`config.mk`:
```
export PLATFORM = ihp-sg13g2
export DESIGN_NAME = ofdm_cp_remover
export DESIGN_NICKNAME = d
export VERILOG_FILES = /design/src/rtl/ofdm_cp_remover.sv
export SDC_FILE = /design/constraint.sdc
export NUM_CORES = 1
export LEC_CHECK = 0
export ABC_AREA = 1
export BUFFER_PORTS_ARGS = -buffer_cell sg13g2_buf_4
export CAP_MARGIN = 10
export CORE_MARGIN = 17
export CORE_UTILIZATION = 48
export CTS_BUF_LIST = sg13g2_buf_8
export CTS_CLUSTER_DIAMETER = 150
export DETAILED_ROUTE_END_ITERATION = 8
export GPL_TIMING_DRIVEN = 0
export PLACE_DENSITY = 0.79
export SLEW_MARGIN = 25
export SYNTH_ARGS = -nofsm -noshare
export SYNTH_HDL_FRONTEND = slang
export SYNTH_SLANG_ARGS = --single-unit
```
`constraint.sdc`:
```
create_clock -name clk -period 1.55 [get_ports clk]
set_input_delay 0.155 -clock clk [delete_from_list [all_inputs] [get_ports clk]]
set_output_delay 0.155 -clock clk [all_outputs]
set_load 0.05 [all_outputs]
```
`src/rtl/ofdm_cp_remover.sv`:
```
// OFDM cyclic-prefix remover: locks to the slot marker on tuser[0],
// drops every CP and forwards NFFT-sample symbol bodies with tlast.
module ofdm_cp_remover #(
   parameter int WIDTH            = 12,
   parameter int NUM_CHANNELS     = 2,
   parameter int AXIS_DATA_WIDTH  = NUM_CHANNELS * 2 * WIDTH,
   parameter int AXIS_TUSER_WIDTH = 1,
   parameter int NFFT             = 2048,
   parameter int CP_LEN_FIRST     = 160,
   parameter int CP_LEN           = 144,
   parameter int SYMS_PER_SLOT    = 7
) (
   input  logic                             clk,
   input  logic                             rst_n,
   input  logic                             enable,
   input  logic [AXIS_DATA_WIDTH-1:0]       s_axis_tdata,
   input  logic [AXIS_TUSER_WIDTH-1:0]      s_axis_tuser,
   input  logic                             s_axis_tvalid,
   output logic                             s_axis_tready,
   input  logic                             s_axis_tlast,
   output logic [AXIS_DATA_WIDTH-1:0]       m_axis_tdata,
   output logic [AXIS_TUSER_WIDTH-1:0]      m_axis_tuser,
   output logic                             m_axis_tvalid,
   input  logic                             m_axis_tready,
   output logic                             m_axis_tlast,
   output logic                             in_sync,
   output logic [$clog2(SYMS_PER_SLOT)-1:0] symbol_idx,
   output logic [15:0]                      resync_count,
   output logic                             symbol_abort
);

   localparam int CMAX0 = (NFFT > CP_LEN_FIRST) ? NFFT : CP_LEN_FIRST;
   localparam int CMAX  = (CMAX0 > CP_LEN) ? CMAX0 : CP_LEN;
   localparam int CW    = $clog2(CMAX + 1);
   localparam int SW    = $clog2(SYMS_PER_SLOT);

   typedef enum logic [1:0] {
      S_SEARCH,
      S_CP,
      S_BODY
   } state_t;

   state_t                      r_state;
   state_t                      w_nxt_state;
   logic [CW-1:0]               r_cnt;
   logic [CW-1:0]               w_nxt_cnt;
   logic [SW-1:0]               r_sym;
   logic [SW-1:0]               w_nxt_sym;
   logic [CW-1:0]               w_cplen;
   logic                        w_tready;
   logic                        w_acc;
   logic                        w_mk;
   logic                        w_load;
   logic                        w_first;
   logic                        w_last;
   logic                        w_resync;
   logic                        w_abort;
   logic [AXIS_DATA_WIDTH-1:0]  r_tdata;
   logic [AXIS_TUSER_WIDTH-1:0] r_tuser;
   logic                        r_tlast;
   logic                        r_tvalid;
   logic                        r_in_sync;
   logic [15:0]                 r_resync;
   logic                        r_abort;
   logic                        w_unused;

   // Input tlast carries no meaning here; symbol framing is rebuilt.
   assign w_unused = s_axis_tlast;

   // Input is only held back while a body beat would overrun the output.
   assign w_tready = !enable || (r_state != S_BODY) ||
                     !r_tvalid || m_axis_tready;
   assign w_acc    = s_axis_tvalid && w_tready;
   assign w_mk     = s_axis_tuser[0];
   assign w_cplen  = (r_sym == '0) ? CW'(CP_LEN_FIRST) : CW'(CP_LEN);

   // Next-state: CP/body sequencing, flywheel and marker realignment.
   always_comb begin
      w_nxt_state = r_state;
      w_nxt_cnt   = r_cnt;
      w_nxt_sym   = r_sym;
      w_load      = 1'b0;
      w_first     = 1'b0;
      w_last      = 1'b0;
      w_resync    = 1'b0;
      w_abort     = 1'b0;
      if (!enable) begin
         w_nxt_state = S_SEARCH;
         w_nxt_cnt   = '0;
         w_nxt_sym   = '0;
      end else if (w_acc) begin
         unique case (r_state)
            S_SEARCH: begin
               if (w_mk) begin
                  w_nxt_state = S_CP;
                  w_nxt_cnt   = CW'(1);
                  w_nxt_sym   = '0;
               end
            end
            S_CP: begin
               if (w_mk && !((r_sym == '0) && (r_cnt == '0))) begin
                  w_resync    = 1'b1;
                  w_nxt_state = S_CP;
                  w_nxt_cnt   = CW'(1);
                  w_nxt_sym   = '0;
               end else if (r_cnt == w_cplen - CW'(1)) begin
                  w_nxt_state = S_BODY;
                  w_nxt_cnt   = '0;
               end else begin
                  w_nxt_cnt = r_cnt + 1'b1;
               end
            end
            S_BODY: begin
               if (w_mk) begin
                  w_resync    = 1'b1;
                  w_abort     = 1'b1;
                  w_nxt_state = S_CP;
                  w_nxt_cnt   = CW'(1);
                  w_nxt_sym   = '0;
               end else begin
                  w_load  = 1'b1;
                  w_first = (r_cnt == '0);
                  w_last  = (r_cnt == CW'(NFFT - 1));
                  if (w_last) begin
                     w_nxt_state = S_CP;
                     w_nxt_cnt   = '0;
                     if (r_sym == SW'(SYMS_PER_SLOT - 1)) begin
                        w_nxt_sym = '0;
                     end else begin
                        w_nxt_sym = r_sym + 1'b1;
                     end
                  end else begin
                     w_nxt_cnt = r_cnt + 1'b1;
                  end
               end
            end
            default: begin
               w_nxt_state = S_SEARCH;
               w_nxt_cnt   = '0;
               w_nxt_sym   = '0;
            end
         endcase
      end
   end

   // State, counters and status registers.
   always_ff @(posedge clk or negedge rst_n) begin
      if (!rst_n) begin
         r_state   <= S_SEARCH;
         r_cnt     <= '0;
         r_sym     <= '0;
         r_in_sync <= 1'b0;
         r_abort   <= 1'b0;
      end else begin
         r_state   <= w_nxt_state;
         r_cnt     <= w_nxt_cnt;
         r_sym     <= w_nxt_sym;
         r_in_sync <= (w_nxt_state != S_SEARCH);
         r_abort   <= w_abort;
      end
   end

   // Saturating count of markers that arrived off the expected slot start.
   always_ff @(posedge clk or negedge rst_n) begin
      if (!rst_n) begin
         r_resync <= '0;
      end else if (w_resync && (r_resync != 16'hFFFF)) begin
         r_resync <= r_resync + 16'd1;
      end
   end

   // Single output register: load on a body accept, clear on handshake.
   always_ff @(posedge clk or negedge rst_n) begin
      if (!rst_n) begin
         r_tdata  <= '0;
         r_tuser  <= '0;
         r_tlast  <= 1'b0;
         r_tvalid <= 1'b0;
      end else if (w_load) begin
         r_tdata  <= s_axis_tdata;
         r_tuser  <= AXIS_TUSER_WIDTH'(w_first);
         r_tlast  <= w_last;
         r_tvalid <= 1'b1;
      end else if (m_axis_tready) begin
         r_tvalid <= 1'b0;
      end
   end

   assign s_axis_tready = w_tready;
   assign m_axis_tdata  = r_tdata;
   assign m_axis_tuser  = r_tuser;
   assign m_axis_tlast  = r_tlast;
   assign m_axis_tvalid = r_tvalid;
   assign in_sync       = r_in_sync;
   assign symbol_idx    = r_sym;
   assign resync_count  = r_resync;
   assign symbol_abort  = r_abort;

endmodule

```
Word level (Yosys, flattened, before mapping) --
Index checks and enable logic that the tools add are counted.
Storage, ports and cells: output and inout bits 73, word-level logic and storage cells 89, register bits 86
Operators by class: reductions and logical operators 17, muxes and demuxes 47, $add $sub $neg 4, equal/unequal tests 11
Operators by type and width (count):
- $mux W12 | 7
- $pmux W12 S3 | 1
- $mux W1 | 21
- $mux W3 | 7
- $add A16 B1 Y16 const B | 1
- $ne A16 B16 Y1 const B | 1
- $mux W2 | 7
- $add A12 B1 Y12 const B | 1
- $eq A12 B11 Y1 const B | 1
- $eq A12 B12 Y1 | 1
- $logic_not A12 Y1 | 1
- $pmux W3 S3 | 1
- $sub A8 B1 Y9 const B | 1
- $mux W6 | 1
- $ne A3 B3 Y1 const B | 2
- $pmux W2 S3 | 1
- $logic_and A1 B1 Y1 | 4
- $ne A4 B4 Y1 const B | 1
- $reduce_and A4 Y1 | 1
- $reduce_bool A2 Y1 | 2
- $add A3 B1 Y3 const B | 1
- $eq A3 B3 Y1 const B | 1
- $logic_not A1 Y1 | 3
- $logic_not A3 Y1 | 1
- 8 further kinds | 10

Depth between registers and ports, before layout --
Gate-level depths: netlist of the first run.
depth after elaboration 10, mapped depth 13, gate-level depth less buffers 12

Worst setup path after synthesis of the first run --
Ideal clock, no wire load.
kind reg2reg, start point register r_resync[0], in the netlist resync_count[0], end point register r_resync[4], in the netlist resync_count[4], period minus slack after synthesis 1.811 ns, arrival time 1.692 ns, required time 1.432 ns, cell stages (with the launch flop) 13, path buffers 2, path slack -0.261 ns, cells stage by stage dfrbpq_1 nand2_2 nor3_2 nand4_1 nor3_2 nand3_1 nor3_2 nand3_1 buf_4 nand2_2 buf_8 nand2_1 nand2_1
On the way: longest elaborated chain between the ends 2, elaborated cells between the ends (all ways) 3, those cells by class add/sub: 1; eq/ne: 1; reduce/logical: 1
RTL lines:
- start: declaration | line 63 | logic [15:0] r_resync;
- start signal: assignment | line 168 | r_resync <= r_resync + 16'd1;
- branches (longest 2 deep; another with $add A16 B1 Y16)
Parallel ways; which one is timed is not known. A chain may end at the register's enable or synchronous reset.

Worst setup path in the final report of the first run --
start point register r_resync[2], in the netlist resync_count[2], end point register r_resync[2], in the netlist resync_count[2]
Same word-level chain as after synthesis.

==> results of run 1 <==
[metrics by stage]
step           hold slack, ns  cell area, um2  instances  utilization, %
6_report                0.116           10000        578            70.8
5_1_grt                0.0926           10000        578            70.8
4_1_cts                 0.103            9890        574            69.8
3_5_place_dp            0.302            9140        523            64.5
3_3_place_gp            0.283            8970        499            63.3
2_1_floorplan           0.252            7140        373               -
[final cells by class]
| cell class | count | share of cell area [%] |
|---|---|---|
| inverters | 39 | 2.17 |
| clock inverters | 15 | 0.814 |
| multi-input cells | 236 | 26.6 |
| plain buffers | 12 | 1.41 |
| repair buffers | 173 | 22.9 |
| flip-flops and latches | 86 | 42.1 |
| clock buffers | 17 | 4.00 |
[per-layer routing]
| metal | track usage (%) | part of all wire [%] |
|---|---|---|
| Metal5 | 0 | 0.0063 |
| Metal4 | 0.414 | 3.0 |
| Metal3 | 13.1 | 40 |
| Metal2 | 23.4 | 57 |
[worst max-delay path, delay by kind of cell (launching register included)]
family | cells | cell delay (ns)
buf+inv | 5 | 0.42
flops | 1 | 0.20
simple gates | 9 | 0.83
[state kept, by name (all words and copies together), names as in the netlist]
| register | flops |
|---|---|
| resync_count | 16 |
| symbol_abort | 1 |
| r_state | 2 |
| symbol_idx | 3 |
| m_axis_tlast | 1 |
| m_axis_tdata | 48 |
| in_sync | 1 |
| r_cnt | 12 |
| m_axis_tvalid | 1 |
| m_axis_tuser | 1 |
[kinds of logic after synthesis]
group | Yosys count | synth area share (%)
simple gates | 144 | 17.2
flops | 86 | 59.3
buf+inv | 51 | 4.67
mux | 48 | 12.3
compound gates | 34 | 4.49
xor+xnor | 10 | 2.04
[how the worst min path moves through the flow]
stage / from / end / slack [ns]
4_1_cts: s_axis_tdata[37] / m_axis_tdata[37] / 0.10
3_5_place_dp: resync_count[2] / resync_count[2] / 0.30
5_1_grt: s_axis_tdata[11] / m_axis_tdata[11] / 0.09
3_3_place_gp: resync_count[3] / resync_count[3] / 0.28
6_report: s_axis_tdata[37] / m_axis_tdata[37] / 0.12
2_1_floorplan: rst_n / in_sync / 0.25
[power breakdown]
part / switching, mW / total, mW / internal [mW]
Sequential: 0.0192 / 3.08 / 3.06
Clock: 0.599 / 1.43 / 0.828
Combinational: 0.188 / 0.338 / 0.149
[timing repair]
item | 4_1_cts | 5_1_grt
pin swaps | 10 | 10
setup endpoints to repair | 56 | 71
hold buffers | 0 | 0
gates resized for setup | 21 | 28
setup buffers | 20 | 6
[layout by cell type, fill, tap and decap left out, drive strengths merged, types with 10 or more instances in the layout]
cell	n
buf	202
dfrbpq	86
nand2	64
inv	54
mux2	48
nand3	30
o21ai	18
nor2	14
a21oi	12
nor3	10
==> summary.md, run 1 <==
| Metric | Value |
|---|---|
| Metal2 wire length | `9060 um` |
| Total Routed Length | `15800 um` |
| Top cells by area, synth | `dfrbpq_1 59%, mux2_1 12%, nand2_1 6.2%` |
| Clock tree buffer depth | `2` |
| Row cnt | `31` |
| RSZ-0062 raised after global routing | `true` |
| Hold Path Class | `input pin to flop` |
| CTS tree | `built` |
| Setup Skew | `0.00496 ns` |
| All-Layer GR Usage | `8.92%` |
| Fmax achieved | `635 MHz` |
| Pre-CTS WS | `-0.553 ns` |
| CP startpoint | `resync_count[2]` |
| Die Height | `156 um` |
| Area leader, netlist | `dfrbpq_1` |
| CP max stage delay | `0.20 ns` |
| Mapped Cells | `373` |
| Die footprint | `24200 um2` |
| Final worst setup slack | `-0.0258 ns` |
| Final Power | `4.84 mW` |
| # nets final | `620` |
| Clock latency on the worst-skew pair | `0.23 ns` |
| Detailed-route DRC error count | `0` |
| Max-slew headroom | `89.9%` |
| Core Area | `14200 um2` |
| Worst path required time | `1.66 ns` |
| Post-route ant nets | `0` |
| Crit-path cells | `inv_2 > nor3_2 > nand4_1 > buf_2 > nor3_2 > nand3_1 > nor3_2 > nand3_1 > buf_4 > nand2_2 > buf_8 > buf_16 > nand2_2 > nand2_2` |
| Multi-input gate area | `2670 um2` |
| Cell area after synthesis | `7100 um2` |
| CTS sink count | `86` |
| Vias post-DR | `3328` |
| H-tree depth | `4` |
| DRT Pass-1 Iters | `4` |
| Vias in the first global route | `3522` |
| CP max FO | `8` |
| Count of final hold-check violations | `0` |
| Most common cell in the netlist | `dfrbpq_1` |
| Starting DRC count in detailed routing | `264` |
| Max-fanout violation count | `1` |
| Flip-flop and latch area | `4220 um2` |
| TritonCTS Buffers | `17` |
| Clock root cell | `buf_8` |
| Synth Register Bits | `86` |
| Min Tclk post-route | `1.58 ns` |
| Dpl hpwl | `12000 um` |
| GPL Wtd Cong | `0.516` |
| Synth warn | `1` |
| Share of cells above drive strength 1 | `35.8%` |
| Setup violators final | `9` |
| CP Capture Type | `flop` |
| CP arrival | `1.68 ns` |
| Initial core utilization | `50.1%` |
| N_taps | `0` |
| R2R setup slack | `-0.03 ns` |
| Antenna cells | `0` |
| Syn nets | `428` |
| Synth cell count leaders | `86 x dfrbpq_1, 61 x nand2_1, 48 x mux2_1` |
| DR WL Metal4 | `475 um` |
| Routed wire length per instance | `27.3 um` |
| Area Overhead vs Synth | `41.3%` |
| CP Capture Point | `resync_count[2]` |
| Cell Pwr Density | `482 nW/um2` |
| Synth top area share | `59.3%` |
| Post-synthesis sequential area ratio | `59.3%` |
| Die W | `156 um` |
| Remaining Overflow, GRT | `0` |
| Slew @ Worst Pin | `0.253 ns` |
| Failing checks | `max-fanout violations, negative setup slack` |
| Largest net degree at the start of global routing | `17` |
| Global-route wire length before repair | `24000 um` |
| Layout filler cell count | `607` |
| Port Buf Inserts | `126` |
| Total of max-cap violations | `0` |
| LEAKAGE | `348 nW` |
| Yosys cell types | `27` |
| Reg2reg end | `resync_count[2]` |
| Total I/O pin count | `128` |
| CP Class | `flop to flop` |
| Top_reg_cell synth | `dfrbpq_1` |
| Via-to-Cell Ratio | `5.76` |
| Final Max Tran Viols | `0` |
| Status | `finished with violations` |
| Worst-path clk slew | `0.03 ns` |
| Worst hold path stage count | `2` |
| Mean Syn Cell Area | `19.0 um2` |
| Initial antenna violation count | `0` |
| Tcrit/Tclk final | `102%` |
| CP Launch Type | `flop` |
| Peak supply drop | `10.2 mV` |
| WL Metal3 | `6230 um` |
| Reg2reg path depth | `14` |
| FF-to-FF Start | `resync_count[2]` |
| Setup TNS | `-0.181 ns` |
| Crit-path slowest cell | `dfrbpq_2` |
No activity file was read; power rests on OpenSTA's default activity.
==> run 2: changes to the inputs <==
Settings changed: ABC_AREA 1 to default, RECOVER_POWER from default to 25.
==> summary.md, run 2 <==
| Metric | Value |
|---|---|
| Status | `finished with violations` |
| Failing checks | `max-fanout violations` |
| Share of cells above drive strength 1 | `31.4% (-4.4 points)` |
| CTS sink count | `86 (unchanged)` |
| CP Capture Type | `flop` |
| CP Launch Type | `flop` |
| Row cnt | `31 (unchanged)` |
| WL Metal3 | `6550 um (+5.1%)` |
| Mean Syn Cell Area | `21.4 um2 (+13%)` |
| Reg2reg end | `m_axis_tdata[32]` |
| All-Layer GR Usage | `8.12% (-0.80 points)` |
| Vias in the first global route | `3251 (-7.7%)` |
| Max-slew headroom | `88.9% (-0.98 points)` |
| Yosys cell types | `34 (+26%)` |
| Synth cell count leaders | `86 x dfrbpq_1, 50 x mux2_1, 22 x o21ai_1` |
| Combinational share of power | `5.0% (-2.0 points)` |
| Initial antenna violation count | `0 (unchanged)` |
| Most common cell after layout, fill and taps aside | `buf_4` |
| Area leader, netlist | `dfrbpq_1` |
| CP Capture Point | `m_axis_tdata[32]` |
| Starting DRC count in detailed routing | `123 (-53%)` |
| GPL Wtd Cong | `0.485 (-5.9%)` |
| Dpl hpwl | `11400 um (-4.8%)` |
| Synth warn | `1 (unchanged)` |
| Die W | `156 um (about the same)` |
| Metal3 Use GR | `13.3% (+0.26 points)` |
| DR WL Metal4 | `288 um (-39%)` |
| Setup violators final | `0 (-9)` |
| Clock root cell | `buf_8` |
| Setup Skew | `0.00391 ns (-0.00105 ns)` |
| Routed wire length per instance | `27.8 um (+1.9%)` |
| Peak supply drop | `6.79 mV (-33%)` |
| Busiest layer in global routing | `Metal2` |
| Final Max Tran Viols | `0 (unchanged)` |
| # nets final | `557 (-10%)` |
| CP max FO | `8 (unchanged)` |
| Mapped Cells | `331 (-11%)` |
| Hold Path Class | `input pin to flop` |
| CP startpoint | `r_state[0]` |
| Worst path required time | `1.65 ns (about the same)` |
| Syn nets | `386 (-9.8%)` |
| Slew @ Worst Pin | `0.278 ns (+0.0245 ns)` |
| Vias post-DR | `3049 (-8.4%)` |
| Flip-flop and latch area | `4210 um2 (-0.21%)` |
| Core Area | `14200 um2 (unchanged)` |
| Net Sw Frac | `15.1% (-1.5 points)` |
| Clock latency on the worst-skew pair | `0.22 ns (about the same)` |
| Fmax achieved | `688 MHz (+8.5%)` |
| Most common cell in the netlist | `dfrbpq_1` |
| Final hold slack | `0.121 ns (+0.00468 ns)` |
| Sequential share of power | `65.2% (+1.6 points)` |
| Top cells by area, synth | `dfrbpq_1 59%, mux2_1 13%, xnor2_1 2.9%` |
| CP arrival | `1.56 ns (-0.12 ns)` |
| Total Routed Length | `14200 um (-10%)` |
| LEAKAGE | `376 nW (+8.0%)` |
| CTS tree | `built` |
| Area Overhead vs Synth | `34.3%` |
| Clock network power share | `29.8% (+0.3 points)` |
| Tcrit/Tclk final | `93.7% (-7.9 points)` |
| Die Height | `156 um (about the same)` |
| Remaining Overflow, GRT | `0 (unchanged)` |
| Cell area after synthesis | `7090 um2 (-0.15%)` |
| Final worst setup slack | `0.0972 ns (+0.123 ns)` |
| Internal power | `3.95 mW (-2.0%)` |
| Layout filler cell count | `621 (+2.3%)` |
| R2R setup slack | `0.1 ns (+0.12 ns)` |
| Total of max-cap violations | `0 (unchanged)` |
| GR Util Metal4 | `0% (-0.41 points)` |
| Reg2reg path depth | `10 (-4)` |
| Cells after DPL | `481 (-8.0%)` |
| Synth Register Bits | `86 (unchanged)` |
| Most frequent cells in the layout | `116 x buf_4, 86 x dfrbpq_1, 50 x mux2_1, 34 x buf_1, 22 x o21ai_1` |
| Largest net degree at the start of global routing | `17 (unchanged)` |
| RSZ-0062 raised after global routing | `false` |
| Detailed-route DRC error count | `0 (unchanged)` |
| Via-to-Cell Ratio | `5.98 (+3.8%)` |
| Metal2 wire length | `7310 um (-19%)` |
| H-tree depth | `4 (unchanged)` |
| N_taps | `0 (unchanged)` |
| Net switching power | `704 uW (-13%)` |
| Min Tclk post-route | `1.45 ns (-0.123 ns)` |
| Pre-CTS WS | `-0.173 ns (+0.379 ns)` |
| Clock tree buffer depth | `2 (unchanged)` |
| Max-fanout violation count | `1 (unchanged)` |
| Top_reg_cell synth | `dfrbpq_1` |
| FF-to-FF Start | `r_state[0]` |
| Post-route ant nets | `0 (unchanged)` |
| CP Class | `flop to flop` |
| Worst-path clk slew | `0.03 ns (about the same)` |
| Total I/O pin count | `128 (unchanged)` |
| Global-route wire length before repair | `22100 um (-8.2%)` |
| GR Layer Usage Metal2 | `19.8% (-3.6 points)` |
| Synth top area share | `59.4% (+0.091 points)` |
| TritonCTS Buffers | `17 (unchanged)` |
| Final Power | `4.66 mW (-3.8%)` |
| Initial core utilization | `50.0% (-0.077 points)` |
| Count of final hold-check violations | `0 (unchanged)` |
| Die footprint | `24200 um2 (-0.12%)` |
| Antenna cells | `0 (unchanged)` |
| Port Buf Inserts | `126 (unchanged)` |
| Cell Pwr Density | `489 nW/um2 (+1.4%)` |
| Layout Cells excl Fill | `510 (-12%)` |
| Multi-input gate area | `2690 um2 (+0.61%)` |
| Post-synthesis sequential area ratio | `59.4% (+0.091 points)` |
| Max reg flops | `48 (unchanged)` |
| DRT Pass-1 Iters | `4 (unchanged)` |
## run 2: cell types whose count changed in the layout (fill, tap and decap cells not counted), moves of 7 or more
cell | previous run | this run
and2_1 | 1 | 10
buf_4 | 133 | 116
inv_1 | 51 | 17
nand2_1 | 44 | 18
nand2_2 | 20 | 1
nand3_1 | 30 | 14
xnor2_1 | 7 | 14
## run 2: critical path: stages, from the launching register on
cell	delay, ns
dfrbpq_1	0.19
buf_8	0.08
buf_2	0.11
nand3b_1	0.11
or2_2	0.13
nand2_2	0.10
nor2_2	0.11
buf_8	0.10
buf_2	0.09
buf_4	0.13
mux2_1	0.18
## run 2: stage by stage
stage	utilization [%]	TNS (ns)	area, um2
4_1_cts	67.7	0	9590
2_1_floorplan	-	0	7090
3_3_place_gp	62.9	0	8920
6_report	67.2	0	9530
5_1_grt	67.2	0	9530
3_5_place_dp	64.2	-6.00	9100
## run 2: logic make-up after synthesis
| kind of cell | synth area share [%] |
|---|---|
| xor gates and xnor gates | 3.48 |
| and+or+nand+nor | 15.3 |
| DFF | 59.4 |
| muxes | 13.1 |
| buffers and inverters | 2.81 |
| AOI/OAI and AO/OA | 5.96 |
## run 2: how the worst min path moves through the flow
stage / start / endpoint / cells after the start
6_report: s_axis_tdata[15] / m_axis_tdata[15] / 2
5_1_grt: s_axis_tdata[21] / m_axis_tdata[21] / 2
4_1_cts: s_axis_tdata[15] / m_axis_tdata[15] / 2
3_5_place_dp: resync_count[6] / resync_count[6] / 1
3_3_place_gp: resync_count[6] / resync_count[6] / 1
2_1_floorplan: rst_n / in_sync / 0
## run 2: cell type report
class                   count  area share (%)
plain buffers              13            1.62
clock buffers              17            4.21
clock inverters            10           0.571
inverters                   8           0.476
multi-input cells         224            28.2
flip-flops and latches     86            44.2
repair buffers            152            20.7
## run 2: power by group through the flow
stage | Combinational [mW] | Clock, mW | Sequential (mW)
after floorplan | 0.0623 | 0 | 3.09
after global placement | 0.216 | 0 | 3.06
final | 0.232 | 1.39 | 3.04
after CTS | 0.234 | 1.42 | 3.04
after global routing | 0.250 | 1.51 | 3.04
after detailed placement | 0.233 | 0 | 3.07
## run 2: timing repair
action,4_1_cts,5_1_grt
hold buffers,0,0
setup buffers,1,1
endpoints found under the setup margin,40,55
pin swaps,1,2
gates resized for setup,6,8
## run 2: layer usage
metal,share of wire (%),up-vias
Metal1,-,1584
Metal2,52,1386
Metal3,46,74
Metal4,2.0,5
Metal5,0.13,-
==> run 3: changes to the inputs <==
Settings changed: CORE_ASPECT_RATIO from default to 2.
==> summary.md, run 3 (synthesis gave the netlist of run 2 again) <==
| Metric | Value |
|---|---|
| Core Area | `14200 um2 (+0.26%)` |
| Starting DRC count in detailed routing | `276 (+120%)` |
| Final Max Tran Viols | `0 (unchanged)` |
| Global-route wire length before repair | `22900 um (+3.6%)` |
| CTS sink count | `86 (unchanged)` |
| Cells after DPL | `481 (unchanged)` |
| Routed wire length per instance | `29.8 um (+7.3%)` |
| Setup TNS | `0 ns (unchanged)` |
| CP Capture Type | `flop` |
| Port Buf Inserts | `126 (unchanged)` |
| Via-to-Cell Ratio | `6.09 (+1.8%)` |
| Pre-CTS WS | `-0.132 ns (+0.0409 ns)` |
| Hold Path Class | `input pin to flop` |
| Max-fanout violation count | `1 (unchanged)` |
| Remaining Overflow, GRT | `0 (unchanged)` |
| Tcrit/Tclk final | `93.5% (-0.24 points)` |
| Crit-path cells | `nor4_1 > nand4_1 > a21oi_2 > nor4_2 > buf_2 > buf_1 > mux2_2` |
| Setup Skew | `0.00372 ns (-0.000194 ns)` |
| All-Layer GR Usage | `8.58% (+0.47 points)` |
| CP Class | `flop to flop` |
| Die footprint | `24700 um2 (+2.1%)` |
| Layout filler cell count | `648 (+4.3%)` |
| Failing checks | `max-fanout violations` |
| Max reg flops | `48 (unchanged)` |
| Placed Area | `9100 um2 (unchanged)` |
| Antenna cells | `0 (unchanged)` |
| Peak supply drop | `10.0 mV (+48%)` |
| LEAKAGE | `369 nW (-1.8%)` |
| Initial antenna violation count | `0 (unchanged)` |
| Min Tclk post-route | `1.45 ns (-0.00368 ns)` |
| Count of final hold-check violations | `0 (unchanged)` |
| Largest net degree at the start of global routing | `17 (unchanged)` |
| # nets final | `557 (unchanged)` |
| Cell Pwr Density | `488 nW/um2 (-0.30%)` |
| Vias post-DR | `3105 (+1.8%)` |
| Vias in the first global route | `3126 (-3.8%)` |
| DRT Pass-1 Iters | `4 (unchanged)` |
| CP max stage delay | `0.27 ns (+0.08 ns)` |
| Row cnt | `44 (+42%)` |
| Worst path required time | `1.66 ns (about the same)` |
| Reg2reg path depth | `7 (-3)` |
| Clock latency on the worst-skew pair | `0.23 ns (about the same)` |
| Clock root cell | `buf_8` |
| CP max FO | `7 (-1)` |
| Clock tree buffer depth | `2 (unchanged)` |
| Detailed-route DRC error count | `0 (unchanged)` |
| Multi-input gate area | `2700 um2 (+0.54%)` |
| Layout Cells excl Fill | `510 (unchanged)` |
| GPL Wtd Cong | `0.535 (+10%)` |
| Total Routed Length | `15200 um (+7.3%)` |
| N_taps | `0 (unchanged)` |
| Worst-path clk slew | `0.03 ns (about the same)` |
| Total of max-cap violations | `0 (unchanged)` |
| Max-slew headroom | `89.1% (+0.17 points)` |
| Most frequent cells in the layout | `124 x buf_4, 86 x dfrbpq_1, 50 x mux2_1, 28 x buf_1, 22 x o21ai_1` |
| TritonCTS Buffers | `17 (unchanged)` |
| Worst path top cell family by delay | `simple AND/OR/NAND/NOR gates` |
| Die Height | `206 um (+32%)` |
| Most common cell after layout, fill and taps aside | `buf_4` |
| Status | `finished with violations` |
| Slew @ Worst Pin | `0.273 ns (-0.00422 ns)` |
| Finished Cell Area | `9580 um2 (+0.57%)` |
| Fmax achieved | `690 MHz (+0.25%)` |
| Setup violators final | `0 (unchanged)` |
| Total I/O pin count | `128 (unchanged)` |
| Initial core utilization | `49.9% (-0.13 points)` |
| Levels on crit path | `7 (-3)` |
| Share of cells above drive strength 1 | `32.9% (+1.6 points)` |
| Worst hold path stage count | `2 (unchanged)` |
| CP arrival | `1.56 ns (about the same)` |
| CP Launch Type | `flop` |
| Flip-flop and latch area | `4210 um2 (unchanged)` |
| Dpl hpwl | `12200 um (+6.9%)` |
| Final worst setup slack | `0.101 ns (+0.00368 ns)` |
| CTS tree | `built` |
| Post-route ant nets | `0 (unchanged)` |
| Die W | `120 um (-23%)` |
| Area Overhead vs Synth | `35.1%` |
| Crit-path slowest cell | `nor4_1` |
| Crit path buf inv count | `2 (-3)` |
| H-tree depth | `4 (unchanged)` |
## run 3: cell types whose count changed in the layout (fill, tap and decap cells not counted)
cell	previous run	this run
nor4_1	6	5
buf_8	21	20
buf_1	34	28
nor4_2	3	4
buf_4	116	124
buf_2	11	10
nor2b_1	7	6
nor2b_2	0	1
## run 3: final cells by class
type | count | area share [%]
inverter | 8 | 0.473
multi-input combinational | 224 | 28.2
clock buffer | 17 | 4.19
sequential | 86 | 44.0
timing repair buffer | 152 | 21.0
clock inverter | 10 | 0.568
buffer | 13 | 1.63
## run 3: timing repair
action | CTS | global route
hold buffers | 0 | 0
gates resized for setup | 10 | 7
hold endpoints to repair | 0 | 0
setup buffers | 0 | 2
setup endpoints to repair | 40 | 54
pin swaps | 1 | 2
## run 3: metrics by stage
stage / total power [mW] / hold WS, ns / utilization (%)
floorplan: 3.15 / 0.252 / -
detailed placement: 3.30 / 0.291 / 64.0
CTS: 4.69 / 0.101 / 67.4
finish: 4.67 / 0.114 / 67.4
global route: 4.79 / 0.0786 / 67.4
global placement: 3.28 / 0.286 / 62.8
## run 3: metal layers
layer	track usage (%)	part of all wire [%]	wire [um]
Metal3	11.0	38	5720
Metal4	0	2.3	351
Metal5	0	0	0
Metal2	24.8	60	9130
## run 3: worst reg2reg max path, stage by stage (launching register included)
cell,delay (ns)
dfrbpq_1,0.24
nor4_1,0.27
nand4_1,0.27
a21oi_2,0.19
nor4_2,0.06
buf_2,0.10
buf_1,0.07
mux2_2,0.12
## run 3: final timing paths
path,startpoint,to,slack (ns)
max in group asynchronous,rst_n,m_axis_tdata[20],0.71
worst min register to register,resync_count[6],resync_count[6],0.30
min in group asynchronous,rst_n,r_cnt[1],0.46
worst max-delay path,r_cnt[8],resync_count[12],0.10
worst min-delay path,s_axis_tdata[29],m_axis_tdata[29],0.11
worst max register to register,r_cnt[8],resync_count[12],0.10
## run 3: report_power, final
part | switching [mW] | internal [mW]
combinational | 0.119 | 0.118
clock | 0.579 | 0.817
sequential | 0.0171 | 3.02
total | 0.716 | 3.95
